--- src/rtl/id_ex_if.sv ---
// ---------------------------------------------------------------------------
// id_ex_if -- bundle of the ID-side inputs and EX-side outputs of the ID/EX
// pipeline register.
//
//   master : the ID/control side. It drives id_*, flush and ex_stall, and it
//            observes ex_*, id_stall and bubble_cnt.
//   slave  : the id_ex_stage register itself (the reverse directions).
//
// Parameters
//   CTRL_W : width of the packed control bundle.
//            bit 0 = reg_write, bit 1 = mem_read, bit 2 = mem_write.
//   CNT_W  : width of the debug bubble counter.
// ---------------------------------------------------------------------------
interface id_ex_if #(
  parameter int CTRL_W = 12,
  parameter int CNT_W  = 16
);
  // ID side
  logic              id_valid;
  logic [31:0]       id_pc;
  logic [31:0]       id_rs_data;
  logic [31:0]       id_rt_data;
  logic [31:0]       id_imme_32;
  logic [4:0]        id_rs;
  logic [4:0]        id_rt;
  logic [4:0]        id_rd;
  logic              id_uses_rt;
  logic [CTRL_W-1:0] id_ctrl;

  // Pipeline control
  logic              flush;
  logic              ex_stall;

  // EX side
  logic              ex_valid;
  logic [31:0]       ex_pc;
  logic [31:0]       ex_rs_data;
  logic [31:0]       ex_rt_data;
  logic [31:0]       ex_imme_32;
  logic [4:0]        ex_rs;
  logic [4:0]        ex_rt;
  logic [4:0]        ex_rd;
  logic [CTRL_W-1:0] ex_ctrl;

  // Hazard / debug
  logic              id_stall;
  logic [CNT_W-1:0]  bubble_cnt;

  modport master (
    output id_valid, id_pc, id_rs_data, id_rt_data, id_imme_32,
           id_rs, id_rt, id_rd, id_uses_rt, id_ctrl, flush, ex_stall,
    input  ex_valid, ex_pc, ex_rs_data, ex_rt_data, ex_imme_32,
           ex_rs, ex_rt, ex_rd, ex_ctrl, id_stall, bubble_cnt
  );

  modport slave (
    input  id_valid, id_pc, id_rs_data, id_rt_data, id_imme_32,
           id_rs, id_rt, id_rd, id_uses_rt, id_ctrl, flush, ex_stall,
    output ex_valid, ex_pc, ex_rs_data, ex_rt_data, ex_imme_32,
           ex_rs, ex_rt, ex_rd, ex_ctrl, id_stall, bubble_cnt
  );
endinterface

--- src/rtl/id_ex_stage.sv ---
// ---------------------------------------------------------------------------
// id_ex_stage -- ID/EX pipeline register for the five-stage CPU.
//
// This block captures the decoded ID instruction and presents it to EX one
// cycle later. The captured fields are the operands, the sign-extended
// immediate, the register specifiers and the control bundle. The block also
// detects load-use hazards, inserts bubbles on a hazard or a branch flush,
// and keeps a saturating count of the inserted bubbles for debug.
//
// Ports
//   clk    : pipeline clock. All state updates on the rising edge.
//   rst_n  : asynchronous active-low reset. It clears every ex_* field and
//            bubble_cnt.
//   bus    : id_ex_if.slave
//            id_*      : decoded instruction from ID
//            flush     : taken branch/jump in EX. Kill the ID instruction.
//            ex_stall  : EX/MEM cannot accept. Hold everything.
//            ex_*      : registered copies for EX
//            id_stall  : combinational freeze request for PC and IF/ID
//            bubble_cnt: saturating number of flush/load-use bubbles
// ---------------------------------------------------------------------------
module id_ex_stage #(
  parameter int CTRL_W = 12,
  parameter int CNT_W  = 16
) (
  input  logic   clk,
  input  logic   rst_n,
  id_ex_if.slave bus
);

  localparam int CTRL_MEM_READ = 1;
  localparam logic [CNT_W-1:0] CNT_MAX = '1;

  typedef struct packed {
    logic              valid;
    logic [31:0]       pc;
    logic [31:0]       rs_data;
    logic [31:0]       rt_data;
    logic [31:0]       imme_32;
    logic [4:0]        rs;
    logic [4:0]        rt;
    logic [4:0]        rd;
    logic [CTRL_W-1:0] ctrl;
  } ex_reg_t;

  ex_reg_t          ex_q, ex_d;
  logic [CNT_W-1:0] cnt_q, cnt_d;
  logic             load_use;
  logic             rs_match, rt_match;

  // Load-use hazard: the instruction in EX is a load with a real destination,
  // and the ID instruction reads that register. A destination of r0 never
  // causes a hazard, because r0 is hard-wired to zero.
  assign rs_match = (ex_q.rt == bus.id_rs);
  assign rt_match = bus.id_uses_rt && (ex_q.rt == bus.id_rt);
  assign load_use = ex_q.valid && ex_q.ctrl[CTRL_MEM_READ] &&
                    (ex_q.rt != 5'd0) && bus.id_valid &&
                    (rs_match || rt_match);

  assign bus.id_stall = load_use || bus.ex_stall;

  always_comb begin
    // NOTE: every output of this block gets a default first. Without the
    // defaults, a path that does not assign a signal would infer a latch.
    ex_d  = ex_q;
    cnt_d = cnt_q;

    if (!bus.ex_stall) begin
      if (bus.flush || load_use) begin
        // Bubble. A flush and a load-use in the same cycle still make only
        // one bubble, so the counter advances by one.
        ex_d = '0;
        if (cnt_q != CNT_MAX) begin
          cnt_d = cnt_q + 1'b1;
        end
      end else begin
        ex_d.valid   = bus.id_valid;
        ex_d.pc      = bus.id_pc;
        ex_d.rs_data = bus.id_rs_data;
        ex_d.rt_data = bus.id_rt_data;
        ex_d.imme_32 = bus.id_imme_32;
        ex_d.rs      = bus.id_rs;
        ex_d.rt      = bus.id_rt;
        ex_d.rd      = bus.id_rd;
        // An empty ID slot must never carry write-enables into EX.
        ex_d.ctrl    = bus.id_valid ? bus.id_ctrl : '0;
      end
    end
  end

  always_ff @(posedge clk or negedge rst_n) begin
    // NOTE: sequential state uses non-blocking assignments. With them, every
    // register samples the values from before the edge, whatever order the
    // always blocks run in.
    if (!rst_n) begin
      ex_q  <= '0;
      cnt_q <= '0;
    end else begin
      ex_q  <= ex_d;
      cnt_q <= cnt_d;
    end
  end

  assign bus.ex_valid   = ex_q.valid;
  assign bus.ex_pc      = ex_q.pc;
  assign bus.ex_rs_data = ex_q.rs_data;
  assign bus.ex_rt_data = ex_q.rt_data;
  assign bus.ex_imme_32 = ex_q.imme_32;
  assign bus.ex_rs      = ex_q.rs;
  assign bus.ex_rt      = ex_q.rt;
  assign bus.ex_rd      = ex_q.rd;
  assign bus.ex_ctrl    = ex_q.ctrl;
  assign bus.bubble_cnt = cnt_q;

endmodule
--- src/flat_wrapper.sv ---
// flat-port wrapper written by rule: the top's interface ports become plain ports
module id_ex_stage_flat 
#(
  parameter int CTRL_W = 12,
  parameter int CNT_W  = 16
)
  (clk, rst_n, bus_id_valid, bus_id_pc, bus_id_rs_data, bus_id_rt_data, bus_id_imme_32, bus_id_rs, bus_id_rt, bus_id_rd, bus_id_uses_rt, bus_id_ctrl, bus_flush, bus_ex_stall, bus_ex_valid, bus_ex_pc, bus_ex_rs_data, bus_ex_rt_data, bus_ex_imme_32, bus_ex_rs, bus_ex_rt, bus_ex_rd, bus_ex_ctrl, bus_id_stall, bus_bubble_cnt);
  id_ex_if #(.CTRL_W(CTRL_W), .CNT_W(CNT_W)) bus_i ();
  input  logic clk;
  input  logic rst_n;
  input wire logic [$bits(bus_i.id_valid)-1:0] bus_id_valid;
  input wire logic [$bits(bus_i.id_pc)-1:0] bus_id_pc;
  input wire logic [$bits(bus_i.id_rs_data)-1:0] bus_id_rs_data;
  input wire logic [$bits(bus_i.id_rt_data)-1:0] bus_id_rt_data;
  input wire logic [$bits(bus_i.id_imme_32)-1:0] bus_id_imme_32;
  input wire logic [$bits(bus_i.id_rs)-1:0] bus_id_rs;
  input wire logic [$bits(bus_i.id_rt)-1:0] bus_id_rt;
  input wire logic [$bits(bus_i.id_rd)-1:0] bus_id_rd;
  input wire logic [$bits(bus_i.id_uses_rt)-1:0] bus_id_uses_rt;
  input wire logic [$bits(bus_i.id_ctrl)-1:0] bus_id_ctrl;
  input wire logic [$bits(bus_i.flush)-1:0] bus_flush;
  input wire logic [$bits(bus_i.ex_stall)-1:0] bus_ex_stall;
  output wire logic [$bits(bus_i.ex_valid)-1:0] bus_ex_valid;
  output wire logic [$bits(bus_i.ex_pc)-1:0] bus_ex_pc;
  output wire logic [$bits(bus_i.ex_rs_data)-1:0] bus_ex_rs_data;
  output wire logic [$bits(bus_i.ex_rt_data)-1:0] bus_ex_rt_data;
  output wire logic [$bits(bus_i.ex_imme_32)-1:0] bus_ex_imme_32;
  output wire logic [$bits(bus_i.ex_rs)-1:0] bus_ex_rs;
  output wire logic [$bits(bus_i.ex_rt)-1:0] bus_ex_rt;
  output wire logic [$bits(bus_i.ex_rd)-1:0] bus_ex_rd;
  output wire logic [$bits(bus_i.ex_ctrl)-1:0] bus_ex_ctrl;
  output wire logic [$bits(bus_i.id_stall)-1:0] bus_id_stall;
  output wire logic [$bits(bus_i.bubble_cnt)-1:0] bus_bubble_cnt;
  assign bus_i.id_valid = bus_id_valid;
  assign bus_i.id_pc = bus_id_pc;
  assign bus_i.id_rs_data = bus_id_rs_data;
  assign bus_i.id_rt_data = bus_id_rt_data;
  assign bus_i.id_imme_32 = bus_id_imme_32;
  assign bus_i.id_rs = bus_id_rs;
  assign bus_i.id_rt = bus_id_rt;
  assign bus_i.id_rd = bus_id_rd;
  assign bus_i.id_uses_rt = bus_id_uses_rt;
  assign bus_i.id_ctrl = bus_id_ctrl;
  assign bus_i.flush = bus_flush;
  assign bus_i.ex_stall = bus_ex_stall;
  assign bus_ex_valid = bus_i.ex_valid;
  assign bus_ex_pc = bus_i.ex_pc;
  assign bus_ex_rs_data = bus_i.ex_rs_data;
  assign bus_ex_rt_data = bus_i.ex_rt_data;
  assign bus_ex_imme_32 = bus_i.ex_imme_32;
  assign bus_ex_rs = bus_i.ex_rs;
  assign bus_ex_rt = bus_i.ex_rt;
  assign bus_ex_rd = bus_i.ex_rd;
  assign bus_ex_ctrl = bus_i.ex_ctrl;
  assign bus_id_stall = bus_i.id_stall;
  assign bus_bubble_cnt = bus_i.bubble_cnt;
  id_ex_stage #(.CTRL_W(CTRL_W), .CNT_W(CNT_W)) u_core (.clk(clk), .rst_n(rst_n), .bus(bus_i));
endmodule
--- config.mk ---
export PLATFORM = asap7
export DESIGN_NAME = id_ex_stage_flat
export DESIGN_NICKNAME = d
export VERILOG_FILES = /design/src/rtl/id_ex_if.sv /design/src/rtl/id_ex_stage.sv /design/src/flat_wrapper.sv
export SDC_FILE = /design/constraint.sdc
export NUM_CORES = 1
export LEC_CHECK = 0
export CAP_MARGIN = 30
export CORE_MARGIN = 0.75
export CORE_UTILIZATION = 44
export CORNER = WC
export DETAILED_ROUTE_END_ITERATION = 8
export DONT_BUFFER_PORTS = 1
export HOLD_SLACK_MARGIN = 6.0
export SLEW_MARGIN = 20
export SYNTH_ARGS = -nofsm -noshare
export SYNTH_HDL_FRONTEND = slang
export SYNTH_SLANG_ARGS = --single-unit
export TNS_END_PERCENT = 10
--- constraint.sdc ---
# times in ps, capacitances in fF
create_clock -name clk -period 945 [get_ports clk]
set_input_delay 141.75 -clock clk [delete_from_list [all_inputs] [get_ports clk]]
set_output_delay 141.75 -clock clk [all_outputs]
set_load 2 [all_outputs]
==> results of run 1 <==
-- worst max-delay path: stages, from the launching register on --
cell and delay, ps:
DFFASRHQNx1 112, XNOR2x2 67, OR5x1 72, OA21x2 37, OAI21x1 41
-- what timing repair did --
action / CTS / global route
endpoints found under the hold margin: 172 / 1
setup buffers: 0 / 0
hold buffers: 1 / 1
-- registers in the layout, summed over array words and instances, names as in the netlist, 12 cells and up --
signal / count
u_core.bus.ex_ctrl: 12
u_core.bus.ex_rs_data: 32
u_core.bus.ex_imme_32: 32
u_core.bus.ex_pc: 32
u_core.bus.ex_rt_data: 32
u_core.bus.bubble_cnt: 16
-- cells in the final DEF, fill, tap and decap left out, drive strengths merged, types with 2 or more instances in the layout --
cell type,Yosys,routed
DFFASRHQN,172,172
AO22,144,144
BUF,51,26
OR2,4,4
TIEHI,1,172
OAI21,3,3
OA21,2,2
OR5,7,7
OR3,6,6
INV,175,182
CKINVDC,0,7
AO32,12,12
OR4,12,12
NOR2,4,4
XNOR2,22,22
-- per-stage QoR --
stage	cells	worst slack (ps)	utilization	hold slack [ps]	cell area (µm²)
floorplan	794	420.2	-	86.37	115.1
global placement	859	366.8	0.4771	92.23	114.6
global route	897	333.1	0.5118	6.466	122.9
finish	897	348.5	0.5118	15.10	122.9
detailed placement	859	365.5	0.4771	93.26	114.6
CTS	892	344.8	0.5056	12.03	121.4
-- cells by family (layout without fill, tap and decap cells) --
logic type             count (synthesis)  after routing  synth area share
AND/OR/NAND/NOR                       38             38           0.03483
XOR/XNOR                              23             23           0.03429
flip-flops                           172            172            0.6061
other                                  1            172         0.0004066
AO/OA/AOI/OAI                        163            163            0.2160
buffers and inverters                226            215            0.1083
-- path summary, 6_finish.rpt --
kind | cells past startpoint | startpoint | to | slack [ps]
min in group asynchronous | 2 | rst_n | u_core.bus.ex_pc[18] | 37
hold reg to reg | 1 | u_core.bus.bubble_cnt[15] | u_core.bus.bubble_cnt[15] | 93
max in group asynchronous | 3 | rst_n | u_core.bus.ex_rt[4] | 757
setup / recovery | 4 | u_core.bus.ex_rt[2] | bus_id_stall | 348
setup reg to reg | 7 | u_core.bus.ex_rt[2] | u_core.bus.ex_rt_data[30] | 362
hold / removal | 1 | bus_id_rd[0] | u_core.bus.ex_rd[0] | 15
-- final cells by class --
cell class,count,area [µm²],area share
tap,114,3.324,0.02704
timing repair buffer,8,1.881,0.01530
clock inverter,14,3.091,0.02515
sequential,172,65.20,0.5304
tie,172,7.523,0.06120
inverter,175,7.655,0.06227
multi-input combinational,224,30.68,0.2496
clock buffer,18,3.572,0.02906
-- layer usage --
layer,vias up,GRT usage,wire length [µm]
M1,2164,-,-
M2,3623,0.2044,775
M3,641,0.1600,983
M4,197,0.06290,392
M5,2,0.04829,195
M6,0,0,0
M7,-,0,0
-- report_power, final --
group          internal, µW  switching, µW  leakage [µW]
logic                  22.8           35.2         0.499
registers               139           6.78         0.368
clock network          71.1           74.0         0.104
total                   233            116         0.971
==> results.json, run 1 <==
{
  "status": "complete, no violations",
  "postRouteAntennaNets": 0,
  "synth-main-ff-cell": "DFFASRHQNx1",
  "fillers": 1161,
  "final_net_count": 931,
  "die_height_um": 17.14,
  "cap_viol_max_count": 0,
  "cts_buffer_depth": 2,
  "grt_pass1_wl_mm": 3.513,
  "drc": 0,
  "io_buffers": 0,
  "timing.setup.tns_ps": 0,
  "hpwl_mm": 1.637,
  "yosysMostFrequentCell": "INVx1",
  "wl_per_cell_um": 2.615,
  "mappedNetlistArea_um2": 107.6,
  "ctsRootBufferMaster": "BUFx4",
  "h-tree-depth": 4,
  "synthCells": 623,
  "finalMaxSlewViolations": 0,
  "startpoint_type": "flip-flop",
  "powerDensity_mw_per_mm2": 2845,
  "power_leakage_uw": 0.9708,
  "setup_violations": 0,
  "relSlewSlack": 0.2466,
  "fin_worst_skew_ps": 9.967,
  "synth.distinct_cells": 25,
  "fmax_ghz": 1.676,
  "layout-drive-gt1-share": 0.2695,
  "synth_largest_area_cell": "DFFASRHQNx1",
  "synth_seq_cells": 172,
  "grt_max_degree": 173,
  "end_kind": "primary output",
  "n_antenna_cell": 0,
  "gp_congestion": 0.5677,
  "grt_overflow": 0,
  "ys_seq_area_frac": 0.6061,
  "finalPower_uw": 349.7,
  "vias": 6627,
  "area_growth_pct": 14.27,
  "clkTransAtPathRegs_ps": 29,
  "first_iter_violations": 139,
  "path_class": "flip-flop to primary output",
  "rsz0062_at_grt": "no",
  "tritoncts.num_buffers": 17,
  "die_w_um": 17.14,
  "dr.pass1.iters": 3,
  "post-route-period-util": 0.6312,
  "routed_wl_mm": 2.346,
  "synth-warning-count": 1,
  "rows": 57,
  "io_pins": 334,
  "synthArstFlopShare": 1.000,
  "grtUsageTotal": 0.09450,
  "core_um2": 240.2,
  "grt_pass1_vias": 6040,
  "initial_core_util": 0.4479,
  "cts_tree": "built",
  "clock_latency_ps": 126,
  "yosys-top-cells-area": "DFFASRHQNx1, AO22x2, INVx1, XNOR2x2, BUFx2",
  "avgSynthCellArea_um2": 0.1727,
  "synth_common_cells": "INVx1, DFFASRHQNx1, AO22x2",
  "crit_fanout": 4,
  "dieArea_um2": 293.6,
  "vias_per_cell": 7.388,
  "arrival_ps": 455,
  "hold_violations": 0,
  "numClockSinks": 172,
  "min_period_ps": 596.5,
  "cp_data_required_time_ps": 803,
  "worst_slew_pin_slew_ps": 241.1,
  "hp-class": "input port to flip-flop",
  "ir_drop_uv": 997.2,
  "yosysTopAreaCellShare": 0.6061
}
Power figures use the tool's default switching activity.
==> inputs of run 2 (changes only) <==
==> constraint.sdc (replaced) <==
# times in ps, capacitances in fF
create_clock -name clk -period 520 [get_ports clk]
set_input_delay 78 -clock clk [delete_from_list [all_inputs] [get_ports clk]]
set_output_delay 78 -clock clk [all_outputs]
set_load 2 [all_outputs]
==> results.json, run 2 (synthesized netlist as in run 1, its figures left out) <==
{
  "path_class": "flip-flop to primary output",
  "postLayoutSetupSlackWorst_ps": -20.74,
  "violations": "hold timing, setup timing",
  "postRouteAntennaNets": 0,
  "tritoncts.num_buffers": 17,
  "first_iter_violations": 193,
  "fillers": 1017,
  "setup_violations": 90,
  "final_cell_mix": "BUFx2, INVx1, DFFASRHQNx1, TIEHIx1, AO22x2",
  "powerDensity_mw_per_mm2": 4478,
  "core_um2": 240.2,
  "ir_drop_uv": 2610,
  "fin_cells": 1307,
  "rows": 57,
  "layout-drive-gt1-share": 0.5205,
  "hp-class": "input port to flip-flop",
  "clock_latency_ps": 125,
  "holdWs_ps": -17.91,
  "utilization": 0.6378,
  "grt_pass1_vias": 7049,
  "vias": 8759,
  "numClockSinks": 172,
  "initial_core_util": 0.4479,
  "vias_per_cell": 6.702,
  "die_height_um": 17.14,
  "gp_congestion": 0.5614,
  "hpwl_mm": 1.652,
  "cts_buffer_depth": 2,
  "cts_tree": "built",
  "ctsRootBufferMaster": "BUFx4",
  "grt_pass1_wl_mm": 3.783,
  "cp_data_required_time_ps": 442,
  "drc": 0,
  "fin_worst_skew_ps": 9.855,
  "routed_wl_mm": 2.898,
  "h-tree-depth": 4,
  "arrival_ps": 463,
  "wl_per_cell_um": 2.217,
  "dp_slack_ps": 23.37,
  "final_net_count": 1341,
  "crit_fanout": 4,
  "hold_violations": 35,
  "status": "finished with violations",
  "cap_viol_max_count": 0,
  "clkTransAtPathRegs_ps": 29,
  "relSlewSlack": 0.5763,
  "finalMaxSlewViolations": 0,
  "dr.pass1.iters": 4,
  "area_growth_pct": 42.40,
  "fmax_ghz": 1.849,
  "timing.setup.tns_ps": -624.5,
  "dieArea_um2": 293.6,
  "n_antenna_cell": 0,
  "end_kind": "primary output",
  "final_common_cell": "BUFx2",
  "io_pins": 334,
  "startpoint_type": "flip-flop",
  "place_inst": 867,
  "die_w_um": 17.14,
  "rsz0062_at_grt": "yes",
  "power_leakage_uw": 1.380,
  "grt_max_degree": 173,
  "worst_slew_pin_slew_ps": 135.6,
  "post-route-period-util": 1.040,
  "grt_overflow": 0,
  "io_buffers": 0,
  "min_period_ps": 540.7,
  "grtUsageTotal": 0.09994
}
==> run 2: changes by cell type in the layout (fill, tap and decap cells not counted), sizes merged <==
cell,previous run,this run
INV,182,184
CKINVDC,7,5
BUF,26,436
==> run 2: timing repair <==
item / in CTS / in global routing
gates cloned: 0 / 1
setup buffers: 3 / 0
endpoints found under the setup margin: 1 / 132
pin swaps: 7 / 3
endpoints found under the hold margin: 330 / 207
hold buffers: 181 / 219
==> run 2: area by class of cell <==
cell class	count	area, µm²	area share
tie cells	172	7.523	0.04911
multi-input cells	224	30.68	0.2003
flip-flops and latches	172	65.20	0.4257
clock inverters	14	2.712	0.01770
inverters	175	7.655	0.04997
clock buffers	18	3.572	0.02332
well taps	114	3.324	0.02170
repair buffers	418	32.51	0.2123
==> run 2: worst max-delay path, cell delays in order (launching register included) <==
cell	delay (ps)
DFFASRHQNx1	111
XNOR2x2	64
OR5x1	70
OA21x2	33
OAI21x1	23
BUFx3	36
==> run 2: worst paths after layout <==
check,to,cells after the start,startpoint,slack [ps]
worst max-delay path,bus_id_stall,5,u_core.bus.ex_rt[3],-21
worst min-delay path,u_core.bus.ex_imme_32[12],2,bus_id_imme_32[12],-18
worst max register to register,u_core.bus.ex_rt_data[31],8,u_core.bus.ex_rt[3],-13
worst min register to register,u_core.bus.bubble_cnt[15],1,u_core.bus.bubble_cnt[14],95
max in group asynchronous,u_core.bus.ex_imme_32[26],4,rst_n,422
min in group asynchronous,u_core.bus.ex_rt_data[15],4,rst_n,32
==> run 2: where the power goes <==
part | internal (µW) | leakage, µW | switching (µW)
Sequential | 252 | 0.368 | 12.3
Combinational | 73.5 | 0.907 | 82.1
Clock | 130 | 0.105 | 134
==> run 2: metal layers <==
metal  wire (µm)  share of wire  global-route usage  vias up
M3          1433           0.49              0.1925      888
M2           884           0.31              0.2146     4706
M1             -              -                   -     2984
M6             0              0                   0        0
M5           130          0.045             0.03001        0
M4           450           0.16             0.05830      181
M7             0              0                   0        -
==> run 2: metrics by stage <==
step	power (µW)	cell area, µm²
final	685.9	153.2
after global routing	707.9	153.2
after CTS	662.6	135.2
after detailed placement	368.0	115.3
after global placement	367.1	115.3
after floorplan	363.3	115.1
==> inputs of run 3 (changes only) <==
--- a/config.mk
+++ b/config.mk
@@ -12,6 +12,7 @@
 export DETAILED_ROUTE_END_ITERATION = 8
 export DONT_BUFFER_PORTS = 1
 export HOLD_SLACK_MARGIN = 6.0
+export REMOVE_ABC_BUFFERS = 1
 export SLEW_MARGIN = 20
 export SYNTH_ARGS = -nofsm -noshare
 export SYNTH_HDL_FRONTEND = slang
==> results.json, run 3 (synthesized netlist as in run 1, its figures left out) <==
{
  "hp-class": "input port to flip-flop",
  "r2r_setup_slack_ps": -10,
  "hold_violations": 28,
  "crit_path_start": "u_core.bus.ex_rt[0]",
  "ir_drop_uv": 2509,
  "end_kind": "primary output",
  "vias": 8581,
  "io_buffers": 0,
  "crit_path_max_incr_delay_ps": 107,
  "crit_slowest_cell": "DFFASRHQNx1",
  "grt_pass1_wl_mm": 3.735,
  "dp_slack_ps": 25.33,
  "grtUsageTotal": 0.09764,
  "io_pins": 334,
  "rsz0062_at_grt": "yes",
  "initial_core_util": 0.4479,
  "first_iter_violations": 177,
  "drc": 0,
  "cts_buffer_depth": 2,
  "p_comb_frac": 0.235,
  "violations": "hold timing, setup timing",
  "final_cell_mix": "BUFx2, INVx1, DFFASRHQNx1, TIEHIx1, AO22x2",
  "numClockSinks": 172,
  "finalMaxSlewViolations": 0,
  "die_height_um": 17.14,
  "vias_per_cell": 6.560,
  "relSlewSlack": 0.5502,
  "wl_per_cell_um": 2.131,
  "p_clk_frac": 0.370,
  "core_um2": 240.2,
  "power_leakage_uw": 1.398,
  "r2r_end": "u_core.bus.bubble_cnt[12]",
  "routed_wl_mm": 2.787,
  "worst_slew_pin_slew_ps": 143.9,
  "status": "finished with violations",
  "final_net_count": 1343,
  "rows": 57,
  "ctsRootBufferMaster": "BUFx4",
  "startpoint_type": "flip-flop",
  "path_cells": "XNOR2x2 -> OR5x1 -> OA21x2 -> OAI21x1 -> BUFx3",
  "dieArea_um2": 293.6,
  "h-tree-depth": 4,
  "postLayoutSetupSlackWorst_ps": -16.95,
  "min_period_ps": 536.9,
  "grt_max_degree": 173,
  "utilization": 0.6372,
  "n_antenna_cell": 0,
  "grt_overflow": 0,
  "switchingPower_uw": 218.8,
  "placed_cell_area_um2": 115.5,
  "design_area_um2": 153.0,
  "crit_fanout": 4,
  "final_common_cell": "BUFx2",
  "reg2reg_from": "u_core.bus.ex_rt[0]",
  "powerDensity_mw_per_mm2": 4392,
  "dr.pass1.iters": 4,
  "clkTransAtPathRegs_ps": 29,
  "fillers": 1033,
  "path_class": "flip-flop to primary output",
  "tritoncts.num_buffers": 17,
  "cts_tree": "built",
  "arrival_ps": 459,
  "switching_share": 0.3256,
  "power.internal_uw": 451.8,
  "grt_pass1_vias": 7120,
  "hpwl_mm": 1.643,
  "cp_data_required_time_ps": 442,
  "post-route-period-util": 1.033,
  "cap_viol_max_count": 0,
  "area_growth_pct": 42.26,
  "reg2reg_depth": 7,
  "holdWs_ps": -16.56,
  "fmax_ghz": 1.862,
  "seqPwrFrac": 0.395,
  "finalPower_uw": 672.1,
  "crit_end": "bus_id_stall",
  "postRouteAntennaNets": 0,
  "fin_worst_skew_ps": 10.45,
  "die_w_um": 17.14,
  "layout-drive-gt1-share": 0.5218,
  "gp_congestion": 0.5612,
  "setup_violations": 4,
  "clock_latency_ps": 125
}
run 3: worst max-delay path: cells and delay by family, from the launching register on:
family,cells,cell delay [ps]
buffers and inverters,1,35
AND/OR/NAND/NOR,1,72
flip-flops,1,107
XOR/XNOR,1,64
AO/OA/AOI/OAI,2,55
run 3: per-layer routing:
layer | up-vias | global-route usage | wire, µm
M2 | 4573 | 0.2118 | 879
M1 | 2987 | - | -
M3 | 827 | 0.1902 | 1390
M4 | 194 | 0.04974 | 381
M6 | 0 | 0 | 0
M7 | - | 0 | 0
M5 | 0 | 0.03165 | 135
run 3: power by group through the flow:
stage	sequential, µW	clock, µW	combinational, µW
5_1_grt	267	262	166
4_1_cts	265	252	130
2_1_floorplan	268	0	90.6
6_report	265	249	158
3_5_place_dp	270	0	98.9
3_3_place_gp	270	0	98.3
run 3: how the worst min path moves through the flow:
stage                                end  slack [ps]                from  depth (start not counted)
2_1_floorplan   u_core.bus.bubble_cnt[0]          50               rst_n                          0
3_3_place_gp         u_core.bus.ex_rd[0]          53               rst_n                          0
3_5_place_dp        u_core.bus.ex_pc[11]          54               rst_n                          0
4_1_cts        u_core.bus.ex_rt_data[19]         -24  bus_id_rt_data[19]                          2
5_1_grt              u_core.bus.ex_pc[7]         -24        bus_id_pc[7]                          2
6_report       u_core.bus.ex_imme_32[21]         -17  bus_id_imme_32[21]                          2
run 3: per-stage QoR:
step	TNS, ps	hold WS (ps)	instances
after floorplan	-65803	49.75	743
after global placement	0	53.50	867
after detailed placement	0	53.75	867
after CTS	-33.87	-23.88	1083
after global routing	-113.5	-24.39	1308
final	-36.78	-16.56	1308
run 3: repair_timing:
item,in CTS,in global routing
hold buffers,182,219
cloned,0,1
hold endpoints to repair,330,198
pin swaps,4,5
setup endpoints to repair,1,113
setup buffers,3,1
run 3: cell type report:
type                    instances  area (µm²)  area share
multi-input cells             224       30.73      0.2008
clock buffers                  19       3.616     0.02363
well taps                     114       3.324     0.02172
inverters                     175       7.655     0.05002
tie cells                     172       7.523     0.04916
repair buffers                420       33.05      0.2160
flip-flops and latches        172       65.20      0.4261
clock inverters                12       1.925     0.01258
